--- src/rtl/bcp_round_sched_pkg.sv ---
// Shared types and defaults for the BCP round scheduler.
// Literals are 11-bit two's complement (0 = empty slot); clauses hold three literals, slot 0 in the LSBs.
package bcp_round_sched_pkg;

    localparam int LIT_WIDTH      = 11;
    localparam int CLA_LENGTH     = 3;
    localparam int NUM_CLAUSE_DEF = 4;
    localparam int UCQ_DEPTH_DEF  = 8;
    localparam int DRAIN_MIN_DEF  = 2;

    typedef logic signed [LIT_WIDTH-1:0] lit_t;
    typedef lit_t [CLA_LENGTH-1:0]        cla_t;

    typedef enum logic [2:0] {
        ST_IDLE,
        ST_POP,
        ST_STREAM,
        ST_DRAIN,
        ST_SAT_DONE,
        ST_CONF_DONE
    } state_t;

endpackage

--- src/rtl/bcp_round_sched_ucq.sv ---
// Pending unit-clause FIFO. Head/tail pointers carry one wrap bit.
// A flush clears the queue and may load a first entry in the same cycle.
module bcp_ucq #(
    parameter int DEPTH = 8,
    parameter int WIDTH = 11
) (
    input  logic             clk,
    input  logic             rst_n,
    input  logic             flush,
    input  logic             push,
    input  logic [WIDTH-1:0] push_data,
    input  logic             pop,
    output logic [WIDTH-1:0] pop_data,
    output logic             full,
    output logic             empty
);

    localparam int AW = $clog2(DEPTH);

    logic [WIDTH-1:0] mem [DEPTH];
    logic [AW:0]      head;
    logic [AW:0]      tail;
    logic             wr_en;
    logic [AW-1:0]    wr_idx;

    assign empty    = (head == tail);
    assign full     = (head[AW] != tail[AW]) && (head[AW-1:0] == tail[AW-1:0]);
    assign pop_data = mem[head[AW-1:0]];

    assign wr_en  = push && (flush || !full);
    assign wr_idx = flush ? '0 : tail[AW-1:0];

    always_ff @(posedge clk) begin
        if (rst_n) begin
            head <= '0;
            tail <= '0;
        end else if (flush) begin
            head <= '0;
            tail <= {{AW{1'b0}}, push};
        end else begin
            if (push && !full)
                tail <= tail + 1'b1;
            if (pop && !empty)
                head <= head + 1'b1;
        end
    end

    always_ff @(posedge clk) begin
        if (wr_en)
            mem[wr_idx] <= push_data;
    end

endmodule

--- src/rtl/bcp_round_sched.sv ---
// Round sequencer for the BCP datapath: pops one unit clause per round, streams all
// clauses from clause memory behind it, then waits for the clause arbiter to drain.
module bcp_round_sched
    import bcp_round_sched_pkg::*;
#(
    parameter int NUM_CLAUSE = NUM_CLAUSE_DEF,
    parameter int UCQ_DEPTH  = UCQ_DEPTH_DEF,
    parameter int DRAIN_MIN  = DRAIN_MIN_DEF
) (
    input  logic                          clk,
    input  logic                          rst_n,
    input  logic                          start_i,
    input  lit_t                          init_uc,
    input  logic                          new_uc_valid,
    input  lit_t                          new_uc,
    output logic                          new_uc_ready,
    output logic                          mem_rd_en,
    output logic [$clog2(NUM_CLAUSE)-1:0] mem_rd_addr,
    input  cla_t                          mem_rd_data,
    output logic                          mem2carb_uc_valid,
    output lit_t                          mem2carb_uc,
    output logic                          mem2carb_start,
    output logic                          mem2carb_finish,
    output cla_t                          mem2carb_clause,
    input  logic                          carb_empty,
    input  logic                          conflict,
    output logic                          busy,
    output logic                          sat_done,
    output logic                          conf_done,
    output logic [15:0]                   round_cnt
);

    localparam int            AW        = $clog2(NUM_CLAUSE);
    localparam int            DW        = $clog2(DRAIN_MIN + 2);
    localparam logic [AW-1:0] LAST_ADDR = AW'(NUM_CLAUSE - 1);

    state_t        state, state_d;
    logic [AW-1:0] addr_q, addr_d;
    logic [DW-1:0] drain_q, drain_d;
    logic          pend_q, pend_d;
    logic          pend_last_q, pend_last_d;
    logic          cnt_clr, cnt_inc;

    logic          q_flush, q_push, q_pop, q_full, q_empty;
    lit_t          q_push_data, q_head;

    bcp_ucq #(
        .DEPTH(UCQ_DEPTH),
        .WIDTH(LIT_WIDTH)
    ) u_ucq (
        .clk       (clk),
        .rst_n     (rst_n),
        .flush     (q_flush),
        .push      (q_push),
        .push_data (q_push_data),
        .pop       (q_pop),
        .pop_data  (q_head),
        .full      (q_full),
        .empty     (q_empty)
    );

    assign busy         = (state == ST_POP) || (state == ST_STREAM) || (state == ST_DRAIN);
    assign sat_done     = (state == ST_SAT_DONE);
    assign conf_done    = (state == ST_CONF_DONE);
    assign new_uc_ready = !q_full;

    always_comb begin
        state_d           = state;
        addr_d            = addr_q;
        drain_d           = drain_q;
        cnt_clr           = 1'b0;
        cnt_inc           = 1'b0;
        q_flush           = 1'b0;
        q_pop             = 1'b0;
        q_push            = busy && new_uc_valid && !q_full && (new_uc != '0);
        q_push_data       = new_uc;
        mem_rd_en         = 1'b0;
        mem_rd_addr       = '0;
        mem2carb_uc_valid = 1'b0;
        mem2carb_uc       = '0;
        mem2carb_start    = 1'b0;
        mem2carb_finish   = 1'b0;
        mem2carb_clause   = '0;

        case (state)
            ST_IDLE, ST_SAT_DONE, ST_CONF_DONE: begin
                if (start_i) begin
                    state_d     = ST_POP;
                    cnt_clr     = 1'b1;
                    q_flush     = 1'b1;
                    q_push      = (init_uc != '0);
                    q_push_data = init_uc;
                end
            end
            ST_POP: begin
                if (q_empty) begin
                    state_d = ST_SAT_DONE;
                end else begin
                    q_pop             = 1'b1;
                    mem2carb_uc_valid = 1'b1;
                    mem2carb_uc       = q_head;
                    mem_rd_en         = 1'b1;
                    addr_d            = '0;
                    cnt_inc           = 1'b1;
                    state_d           = ST_STREAM;
                end
            end
            ST_STREAM: begin
                // Issue of address N overlaps the return of N-1, so starts are back-to-back.
                if (addr_q != LAST_ADDR) begin
                    mem_rd_en   = 1'b1;
                    mem_rd_addr = addr_q + 1'b1;
                    addr_d      = addr_q + 1'b1;
                end
                if (pend_q) begin
                    mem2carb_start  = 1'b1;
                    mem2carb_clause = mem_rd_data;
                    if (pend_last_q) begin
                        mem2carb_finish = 1'b1;
                        drain_d         = DW'(DRAIN_MIN);
                        state_d         = ST_DRAIN;
                    end
                end
            end
            ST_DRAIN: begin
                if (drain_q != '0)
                    drain_d = drain_q - 1'b1;
                else if (carb_empty)
                    state_d = ST_POP;
            end
            default: state_d = ST_IDLE;
        endcase

        if (busy && conflict) begin
            state_d = ST_CONF_DONE;
            q_flush = 1'b1;
            q_push  = 1'b0;
            q_pop   = 1'b0;
            cnt_inc = 1'b0;
        end
    end

    assign pend_d      = mem_rd_en && !(busy && conflict);
    assign pend_last_d = (mem_rd_addr == LAST_ADDR);

    always_ff @(posedge clk) begin
        if (rst_n) begin
            state       <= ST_IDLE;
            addr_q      <= '0;
            drain_q     <= '0;
            pend_q      <= 1'b0;
            pend_last_q <= 1'b0;
            round_cnt   <= '0;
        end else begin
            state       <= state_d;
            addr_q      <= addr_d;
            drain_q     <= drain_d;
            pend_q      <= pend_d;
            pend_last_q <= pend_last_d;
            if (cnt_clr)
                round_cnt <= '0;
            else if (cnt_inc && (round_cnt != '1))
                round_cnt <= round_cnt + 16'd1;
        end
    end

endmodule

--- config.mk ---
export PLATFORM = ihp-sg13g2
export DESIGN_NAME = bcp_round_sched
export DESIGN_NICKNAME = d
export VERILOG_FILES = /design/src/rtl/bcp_round_sched_pkg.sv /design/src/rtl/bcp_round_sched_ucq.sv /design/src/rtl/bcp_round_sched.sv
export SDC_FILE = /design/constraint.sdc
export NUM_CORES = 1
export LEC_CHECK = 0
export CORE_ASPECT_RATIO = 1.75
export CORE_MARGIN = 22
export CORE_UTILIZATION = 55
export CTS_BUF_LIST = sg13g2_buf_2 sg13g2_buf_4 sg13g2_buf_8
export CTS_CLUSTER_DIAMETER = 200
export DETAILED_ROUTE_END_ITERATION = 10
export DONT_BUFFER_PORTS = 1
export PLACE_DENSITY = 0.76
export SYNTH_ARGS = -nofsm -noshare
export SYNTH_HDL_FRONTEND = slang
export SYNTH_SLANG_ARGS = --single-unit
--- constraint.sdc ---
create_clock -name clk -period 1.3 [get_ports clk]
set_input_delay 0.195 -clock clk [delete_from_list [all_inputs] [get_ports clk]]
set_output_delay 0.195 -clock clk [all_outputs]
set_load 0.005 [all_outputs]
==> results of run 1 <==
[flip-flops by register name (all words and copies together) (netlist names), named ones only]
name         count
u_ucq.head       4
addr_q           2
pend_q           1
u_ucq.mem       88
round_cnt       16
drain_q          2
state            3
pend_last_q      1
u_ucq.tail       4
[metrics by stage]
stage	power (mW)	std cells	util (%)	hold slack [ps]	worst slack, ps
4_1_cts	10.61	817	70.95	9.977	-134.7
5_1_grt	10.97	831	72.82	0.5611	-233.3
3_5_place_dp	6.470	737	62.05	257.6	-121.4
6_report	10.69	831	72.82	27.09	-148.1
3_3_place_gp	6.422	737	62.05	260.5	-107.8
2_1_floorplan	6.269	682	-	294.6	-72.37
[worst min path at each step]
stage | from | depth (start not counted) | slack, ps | end
final | new_uc[3] | 1 | 30 | u_ucq.mem[4][3]
after global routing | new_uc[5] | 1 | 0.6 | u_ucq.mem[4][5]
after CTS | new_uc[8] | 1 | 10 | u_ucq.mem[2][8]
after detailed placement | rst_n | 1 | 260 | state[2]
after global placement | rst_n | 1 | 260 | state[2]
after floorplan | addr_q[1] | 2 | 290 | pend_last_q
[cell type report]
| cell class | count | area share, % |
|---|---|---|
| Timing Repair Buffer | 140 | 12.71 |
| Multi-Input combinational cell | 374 | 33.96 |
| Clock inverter | 4 | 0.1405 |
| Sequential cell | 124 | 39.34 |
| Clock buffer | 49 | 7.457 |
| Tie cell | 124 | 5.807 |
| Inverter | 16 | 0.5853 |
[critical path, cell delays in order, from the launching register on]
cell and delay [ps]:
dfrbpq_2 190, xor2_1 120, buf_1 90, or4_1 250
nand2_2 80, buf_1 150, nor2_2 80
[kinds of logic (layout without fill, tap and decap cells)]
family / count (synthesis) / in the layout / synth area share (%)
AO/OA/AOI/OAI: 48 / 48 / 3.943
flip-flops: 124 / 124 / 51.59
XOR/XNOR: 17 / 17 / 2.096
other: 1 / 124 / 0.06163
multiplexers: 121 / 121 / 22.37
buffers and inverters: 60 / 209 / 4.869
AND/OR/NAND/NOR: 188 / 188 / 15.07
[power groups by stage]
stage	Sequential [mW]	Clock (mW)	Combinational, mW
2_1_floorplan	5.65	0	0.616
3_3_place_gp	5.68	0	0.741
3_5_place_dp	5.70	0	0.768
4_1_cts	5.67	4.09	0.854
5_1_grt	5.69	4.28	1.01
6_report	5.67	4.09	0.936
[cell usage in the layout, fill, tap and decap left out, types with 4 or more instances in the layout]
cell,synthesis,final
mux2_1,99,97
buf_8,6,76
and2_1,39,29
nor4_2,3,9
buf_2,6,19
and2_2,0,10
buf_16,0,10
nor4_1,12,6
nand3_1,13,13
a22oi_1,4,4
buf_4,8,11
xnor2_1,10,10
nand2_1,13,11
nor2_2,0,8
nand4_1,12,12
nor3_1,13,12
inv_1,16,18
tiehi,1,124
a21oi_1,28,27
nor2b_1,14,13
xor2_1,7,7
nand2b_1,5,5
dfrbpq_2,0,12
nor2_1,42,34
buf_1,24,71
o21ai_1,11,11
mux4_1,22,22
or3_1,8,8
dfrbpq_1,124,112
[layer usage]
metal | share of wire (%) | up-vias
Metal4 | 4.8 | 2
Metal2 | 59 | 2413
Metal1 | - | 2538
Metal3 | 36 | 188
Metal5 | 0.063 | -
[repair_timing]
item,CTS,global route
hold endpoints to repair,8,1
setup buffers,28,16
pin swaps,32,36
hold buffers,1,1
endpoints found under the setup margin,145,163
resized for setup,68,50
==> impl_metrics.env, run 1 <==
export IMPL_root_buffer="buf_8"
export IMPL_fin_skew_ps=4.781
export IMPL_status="finished, violations left"
export IMPL_dp_hpwl_um=20130
export IMPL_reg2reg_setup_slack_ps=-130
export IMPL_nNetsFinal=890
export IMPL_cts_htree_levels=5
export IMPL_required_ps=1110
export IMPL_netSwitchingFraction_pct=17.33
export IMPL_p_switching_mw=1.853
export IMPL_clk_pin_slew_worst_paths_ps=20
export IMPL_path_class="flop to output pin"
export IMPL_worst_slew_pin_slew_ps=339.0
export IMPL_cp_startpoint="u_ucq.tail[0]"
export IMPL_wl_per_cell_um=32.45
export IMPL_yosysSeqAreaShare_pct=51.59
export IMPL_finalMaxSlewViolations=0
export IMPL_start_util_pct=55.33
export IMPL_antenna_found_initial=0
export IMPL_place_gp_congestion=0.5561
export IMPL_r2r_cells=8
export IMPL_cts_max_path_buffers=3
export IMPL_num_fill_cells=873
export IMPL_wl_metal3_um=9668
export IMPL_crit_end="mem2carb_uc[10]"
export IMPL_p_leak_nw=492.1
export IMPL_violations="max-fanout violations, negative setup slack"
export IMPL_grt_start_max_net_pins=17
export IMPL_grt_pass1_wl_um=39490
export IMPL_grt_util_metal2_pct=28.65
export IMPL_arrival_ps=1250
export IMPL_synth_main_ff_cell="dfrbpq_1"
export IMPL_grt_pass1_vias=5117
export IMPL_die_height_um=237.6
export IMPL_die_w_um=154.6
export IMPL_hp_class="input pin to flop"
export IMPL_yosysWarnings=1
export IMPL_max_cap_violations=0
export IMPL_drive_gt1_share_pct=20.22
export IMPL_synth_top_cell_by_area="dfrbpq_1"
export IMPL_area_growth_pct=31.62
export IMPL_drt_iter0_drc=321
export IMPL_fanout_violations=1
export IMPL_fin_setup_tns_ps=-9687
export IMPL_top_usage_layer="Metal2"
export IMPL_r2r_start="u_ucq.head[0]"
export IMPL_metal4_usage_pct=0.3051
export IMPL_post_route_min_period_ps=1448
export IMPL_diodes=0
export IMPL_synth_top_area_share_pct=51.59
export IMPL_relSlewSlack_pct=86.48
export IMPL_ioPinCount=131
export IMPL_p_per_area_nw_per_um2=690.1
export IMPL_syn_inst=559
export IMPL_r2r_end="u_ucq.mem[4][9]"
export IMPL_wl_um=26960
export IMPL_yosysMostFrequentCell="dfrbpq_1"
export IMPL_cp_end_kind="output pin"
export IMPL_stdcell_area_sq_um=15500
export IMPL_fmax_mhz=690.6
export IMPL_ff_latch_area_sq_um=6096
export IMPL_synthDistinctLibCells=31
export IMPL_via_per_inst=6.187
export IMPL_startpoint_type="flop"
export IMPL_synth_area_sq_um=11780
export IMPL_ys_ff_latch=124
export IMPL_antenna_left=0
export IMPL_cts_buffers_inserted=49
export IMPL_layout_setup_ws_ps=-148.1
export IMPL_multiInputGateArea_sq_um=5264
export IMPL_tritoncts="done"
export IMPL_worstSkewPairLatency_ps=300
export IMPL_drtPass1Iterations=4
export IMPL_pwr_share_comb_pct=8.7
export IMPL_metal2_length_um=15990
export IMPL_syn_avg_cell_area_sq_um=21.07
export IMPL_hold_viol_final=0
export IMPL_num_rows=51
export IMPL_core_area_sq_um=21280
export IMPL_finalSetupViolations=127
export IMPL_grt_overflow=0
export IMPL_critPathMaxFanout=3
export IMPL_drc=0
export IMPL_fin_crit_sh_pct=111.4
export IMPL_intPower_mw=8.842
export IMPL_track_usage_pct=9.823
export IMPL_use_metal3_pct=12.52
export IMPL_p_clk_share_pct=38.2
export IMPL_cts_sinks=124
export IMPL_ir_drop_mv=20.02
export IMPL_design_die_area_sq_um=36730
export IMPL_num_vias=5141
export IMPL_rsz0062_at_grt="true"
export IMPL_port_buffers=0
export IMPL_postPlaceCellArea_sq_um=13210
export IMPL_power_frac_seq_pct=53.0
export IMPL_synth_commonest_cells="dfrbpq_1, mux2_1, nor2_1"
export IMPL_well_tap_count=0
export IMPL_synthTopCellsByArea="dfrbpq_1, mux2_1, mux4_1, and2_1, nor2_1"
export IMPL_dr_wl_metal4_um=1284
Power figures use the tool's default switching activity.
==> run 2: changes to the inputs <==
--- a/config.mk
+++ b/config.mk
@@ -5,14 +5,16 @@
 export SDC_FILE = /design/constraint.sdc
 export NUM_CORES = 1
 export LEC_CHECK = 0
+export CELL_PAD_IN_SITES_DETAIL_PLACEMENT = 1
+export CELL_PAD_IN_SITES_GLOBAL_PLACEMENT = 1
 export CORE_ASPECT_RATIO = 1.75
 export CORE_MARGIN = 22
-export CORE_UTILIZATION = 55
+export CORE_UTILIZATION = 47
 export CTS_BUF_LIST = sg13g2_buf_2 sg13g2_buf_4 sg13g2_buf_8
 export CTS_CLUSTER_DIAMETER = 200
 export DETAILED_ROUTE_END_ITERATION = 10
 export DONT_BUFFER_PORTS = 1
-export PLACE_DENSITY = 0.76
+export PLACE_DENSITY_LB_ADDON = 0.1
 export SYNTH_ARGS = -nofsm -noshare
 export SYNTH_HDL_FRONTEND = slang
 export SYNTH_SLANG_ARGS = --single-unit
==> impl_metrics.env, run 2 (synthesized netlist as in run 1, its figures left out) <==
export IMPL_status="finished, violations left"
export IMPL_violations="max-fanout violations, negative setup slack"
export IMPL_path_class="flop to flop"
export IMPL_post_route_min_period_ps=1419
export IMPL_via_per_inst=5.939
export IMPL_cp_slowest_stage_delay_ps=190
export IMPL_rsz0062_at_grt="true"
export IMPL_r2r_cells=9
export IMPL_worstSkewPairLatency_ps=300
export IMPL_power_frac_seq_pct=52.8
export IMPL_clk_pin_slew_worst_paths_ps=30
export IMPL_num_fill_cells=1461
export IMPL_place_gp_congestion=0.5455
export IMPL_relSlewSlack_pct=89.50
export IMPL_worst_slew_pin_slew_ps=263.2
export IMPL_final_cell_mix="tiehi, dfrbpq_1, mux2_1, buf_1, buf_8"
export IMPL_hp_class="input pin to flop"
export IMPL_grt_start_max_net_pins=17
export IMPL_drive_gt1_share_pct=20.26
export IMPL_mostFrequentLayoutCell="tiehi"
export IMPL_grt_pass1_vias=5290
export IMPL_wl_per_cell_um=33.61
export IMPL_cp_end_kind="flop"
export IMPL_track_usage_pct=9.186
export IMPL_cts_max_path_buffers=3
export IMPL_cts_htree_levels=5
export IMPL_hold_viol_final=0
export IMPL_fin_skew_ps=7.832
export IMPL_fmax_mhz=704.6
export IMPL_layout_setup_ws_ps=-119.3
export IMPL_root_buffer="buf_8"
export IMPL_cts_sinks=124
export IMPL_drc=0
export IMPL_p_per_area_nw_per_um2=687.6
export IMPL_port_buffers=0
export IMPL_cp_cell_sequence="xor2_1, buf_1, or4_1, and3_2, buf_2, and4_2, buf_2, buf_8, mux2_1"
export IMPL_holdWs_ps=24.66
export IMPL_fin_crit_sh_pct=109.2
export IMPL_start_util_pct=47.39
export IMPL_max_cap_violations=0
export IMPL_holdPathStages=1
export IMPL_area_growth_pct=32.74
export IMPL_dp_hpwl_um=21160
export IMPL_finalMaxSlewViolations=0
export IMPL_die_w_um=163.7
export IMPL_worst_path_stages=9
export IMPL_drtPass1Iterations=5
export IMPL_cts_buffers_inserted=49
export IMPL_diodes=0
export IMPL_core_area_sq_um=24850
export IMPL_cp_top_family="simple AND/OR/NAND/NOR gates"
export IMPL_largest_reg_flops=88
export IMPL_top_regs="u_ucq.mem x88, round_cnt x16"
export IMPL_antenna_left=0
export IMPL_well_tap_count=0
export IMPL_arrival_ps=1600
export IMPL_cp_common_cell="buf_2"
export IMPL_grt_pass1_wl_um=41640
export IMPL_fanout_violations=1
export IMPL_cp_buffers_inverters=4
export IMPL_intPower_mw=8.864
export IMPL_critPathSlowestCell="dfrbpq_2"
export IMPL_pwr_share_comb_pct=9.2
export IMPL_nNetsFinal=913
export IMPL_p_leak_nw=611.4
export IMPL_netSwitchingFraction_pct=17.53
export IMPL_num_vias=5072
export IMPL_wl_um=28700
export IMPL_antenna_found_initial=0
export IMPL_critPathMaxFanout=4
export IMPL_drt_iter0_drc=274
export IMPL_tritoncts="done"
export IMPL_num_rows=55
export IMPL_p_switching_mw=1.884
export IMPL_die_height_um=253.4
export IMPL_startpoint_type="flop"
export IMPL_final_util_pct=62.91
export IMPL_required_ps=1480
export IMPL_finalSetupViolations=143
export IMPL_ir_drop_mv=8.575
export IMPL_ioPinCount=131
export IMPL_grt_overflow=0
export IMPL_design_die_area_sq_um=41470
export IMPL_regMostFlops="u_ucq.mem"
export IMPL_p_clk_share_pct=38.1
run 2: worst paths after layout:
kind,end,from,slack (ps)
worst min register to register,u_ucq.mem[5][9],u_ucq.mem[5][9],320
worst min-delay path,u_ucq.mem[4][5],new_uc[5],20
worst max register to register,u_ucq.mem[4][2],u_ucq.head[0],-120
worst max-delay path,u_ucq.mem[4][2],u_ucq.head[0],-120
run 2: metrics by stage:
step                instance area, sq um  cells  setup WS, ps  setup TNS [ps]  total power, mW
floorplan                          12670    682        -72.37           -1157            6.269
global placement                   13240    743        -88.67           -4341            6.458
detailed placement                 13240    743        -137.4           -7758            6.495
CTS                                15060    825        -134.9           -3944            10.68
global route                       15630    854        -205.2          -21010            11.06
finish                             15630    854        -119.3           -9422            10.75
run 2: power groups by stage:
stage | combinational, mW | sequential [mW] | clock, mW
2_1_floorplan | 0.616 | 5.65 | 0
3_3_place_gp | 0.762 | 5.70 | 0
3_5_place_dp | 0.789 | 5.71 | 0
4_1_cts | 0.884 | 5.67 | 4.13
5_1_grt | 1.06 | 5.69 | 4.30
6_report | 0.985 | 5.67 | 4.09
run 2: final cells by class:
class	instances	area (sq um)	share of cell area, %
Sequential cell	124	6095	38.99
Multi-Input combinational cell	374	5253	33.60
Timing Repair Buffer	163	2112	13.51
Clock buffer	49	1156	7.394
Tie cell	124	899.9	5.757
Inverter	16	94.35	0.6036
Clock inverter	4	21.77	0.1393
run 2: routing by layer:
layer   GRT usage (%)  routed length (um)  share of wire, %  vias to the layer above
Metal1              -                   -                 -                     2588
Metal2          25.96               17680                62                     2390
Metal3          11.96               10390                36                       92
Metal4         0.3669                 631               2.2                        2
Metal5              0                   6             0.021                        -
run 2: repair_timing:
item,4_1_cts,5_1_grt
hold buffers,1,3
setup buffers,29,34
resized for setup,67,56
endpoints found under the hold margin,8,3
pin swaps,28,51
setup endpoints to repair,143,158
==> run 3: changes to the inputs <==
==> constraint.sdc (replaced) <==
create_clock -name clk -period 1.2 [get_ports clk]
set_input_delay 0.18 -clock clk [delete_from_list [all_inputs] [get_ports clk]]
set_output_delay 0.18 -clock clk [all_outputs]
set_load 0.005 [all_outputs]
==> impl_metrics.env, run 3 (synthesized netlist as in run 1, its figures left out) <==
export IMPL_p_per_area_nw_per_um2=731.4
export IMPL_antenna_found_initial=0
export IMPL_cp_buffers_inverters=3
export IMPL_stdcell_area_sq_um=16000
export IMPL_worst_slew_pin_slew_ps=240.7
export IMPL_fin_crit_sh_pct=118.1
export IMPL_diodes=0
export IMPL_area_growth_pct=35.87
export IMPL_p_clk_share_pct=37.9
export IMPL_fin_cells=876
export IMPL_regMostFlops="u_ucq.mem"
export IMPL_hold_viol_final=0
export IMPL_design_die_area_sq_um=41470
export IMPL_dp_slack_ps=-198.8
export IMPL_hp_class="input pin to flop"
export IMPL_finalMaxSlewViolations=0
export IMPL_port_buffers=0
export IMPL_p_leak_nw=596.6
export IMPL_intPower_mw=9.647
export IMPL_startpoint_type="flop"
export IMPL_cts_buffers_inserted=49
export IMPL_postPlaceCellArea_sq_um=13500
export IMPL_cts_sinks=124
export IMPL_well_tap_count=0
export IMPL_grt_pass1_wl_um=42590
export IMPL_mostFrequentLayoutCell="tiehi"
export IMPL_p_switching_mw=2.055
export IMPL_start_util_pct=47.39
export IMPL_largest_reg_flops=88
export IMPL_nNetsFinal=935
export IMPL_pwr_share_comb_pct=9.6
export IMPL_ir_drop_mv=10.16
export IMPL_layout_setup_ws_ps=-217.3
export IMPL_cp_cell_sequence="xor2_1, buf_1, or4_1, nand2_2, buf_8, o21ai_1, buf_2"
export IMPL_fin_skew_ps=4.837
export IMPL_violations="max-fanout violations, negative setup slack"
export IMPL_critPathMaxFanout=7
export IMPL_cts_max_path_buffers=3
export IMPL_die_height_um=253.4
export IMPL_required_ps=1020
export IMPL_wl_um=29330
export IMPL_grt_pass1_vias=5434
export IMPL_tritoncts="done"
export IMPL_path_class="flop to output pin"
export IMPL_wl_per_cell_um=33.49
export IMPL_cp_startpoint="u_ucq.head[1]"
export IMPL_worstSkewPairLatency_ps=300
export IMPL_num_rows=55
export IMPL_place_gp_congestion=0.5356
export IMPL_fanout_violations=1
export IMPL_critPathSlowestCell="or4_1"
export IMPL_drt_iter0_drc=181
export IMPL_status="finished, violations left"
export IMPL_netSwitchingFraction_pct=17.56
export IMPL_arrival_ps=1240
export IMPL_placed_cells=758
export IMPL_track_usage_pct=9.358
export IMPL_num_vias=5114
export IMPL_power_frac_seq_pct=52.5
export IMPL_core_area_sq_um=24850
export IMPL_final_cell_mix="tiehi, dfrbpq_1, mux2_1, buf_1, buf_8"
export IMPL_top_regs="u_ucq.mem x88, round_cnt x16"
export IMPL_hp_start="new_uc[9]"
export IMPL_die_w_um=163.7
export IMPL_cts_htree_levels=5
export IMPL_root_buffer="buf_8"
export IMPL_max_cap_violations=0
export IMPL_drive_gt1_share_pct=23.29
export IMPL_cp_top_family="buffers and inverters"
export IMPL_cp_slowest_stage_delay_ps=230
export IMPL_via_per_inst=5.838
export IMPL_cp_end_kind="output pin"
export IMPL_grt_overflow=0
export IMPL_rsz0062_at_grt="true"
export IMPL_dp_hpwl_um=21680
export IMPL_relSlewSlack_pct=90.40
export IMPL_clk_pin_slew_worst_paths_ps=30
export IMPL_antenna_left=0
export IMPL_ioPinCount=131
export IMPL_drc=0
export IMPL_r2r_start="state[2]"
export IMPL_fmax_mhz=705.6
export IMPL_finalSetupViolations=166
export IMPL_grt_start_max_net_pins=17
export IMPL_post_route_min_period_ps=1417
export IMPL_drtPass1Iterations=4
-- run 3: cell count changes in the layout (fill, tap and decap cells not counted), moves of 4 or more --
cell,previous run,this run
a21oi_2,2,7
buf_2,26,33
buf_1,85,91
dfrbpq_1,113,109
dfrbpq_2,11,15
dlygate4sd3_1,4,8
nor4_1,9,5
a21oi_1,26,21
nor4_2,6,10
buf_8,80,85
-- run 3: worst paths after layout --
path	to	slack, ps	cells after the start
worst max-delay path	mem_rd_en	-220	7
worst min register to register	u_ucq.mem[1][3]	320	1
worst min-delay path	u_ucq.mem[2][9]	20	1
worst max register to register	u_ucq.mem[1][0]	-200	7
-- run 3: repair_timing --
action	in CTS	in global routing
hold buffers	6	2
resized for setup	66	67
endpoints found under the hold margin	17	2
setup endpoints to repair	170	172
setup buffers	35	31
pin swaps	51	34
-- run 3: metrics by stage --
stage          setup TNS, ps  total power [mW]  util (%)  hold slack [ps]
2_1_floorplan          -8573             6.791         -            294.6
3_3_place_gp          -10970             7.031     54.35            242.2
3_5_place_dp          -15200             7.066     54.35            243.5
4_1_cts               -19230             11.61     62.06            3.646
5_1_grt               -32710             12.05     64.39           0.9455
6_report              -19250             11.70     64.39            18.70
-- run 3: power by group through the flow --
stage	Sequential (mW)	Clock [mW]	Combinational, mW
floorplan	6.12	0	0.668
global placement	6.17	0	0.860
detailed placement	6.18	0	0.886
CTS	6.14	4.47	0.999
global route	6.17	4.67	1.22
finish	6.15	4.43	1.13
-- run 3: final cells by class --
cell class | count | area (sq um)
Fill cell | 1460 | 8849
Timing Repair Buffer | 185 | 2371
Clock inverter | 4 | 21.77
Clock buffer | 49 | 1156
Inverter | 16 | 88.91
Multi-Input combinational cell | 374 | 5360
Sequential cell | 124 | 6102
Tie cell | 124 | 899.9
-- run 3: layer usage --
layer	vias up	track usage, %	wire length [um]
Metal1	2630	-	-
Metal2	2416	26.20	18250
Metal3	68	12.45	10660
Metal4	0	0.2806	416
Metal5	-	0	0
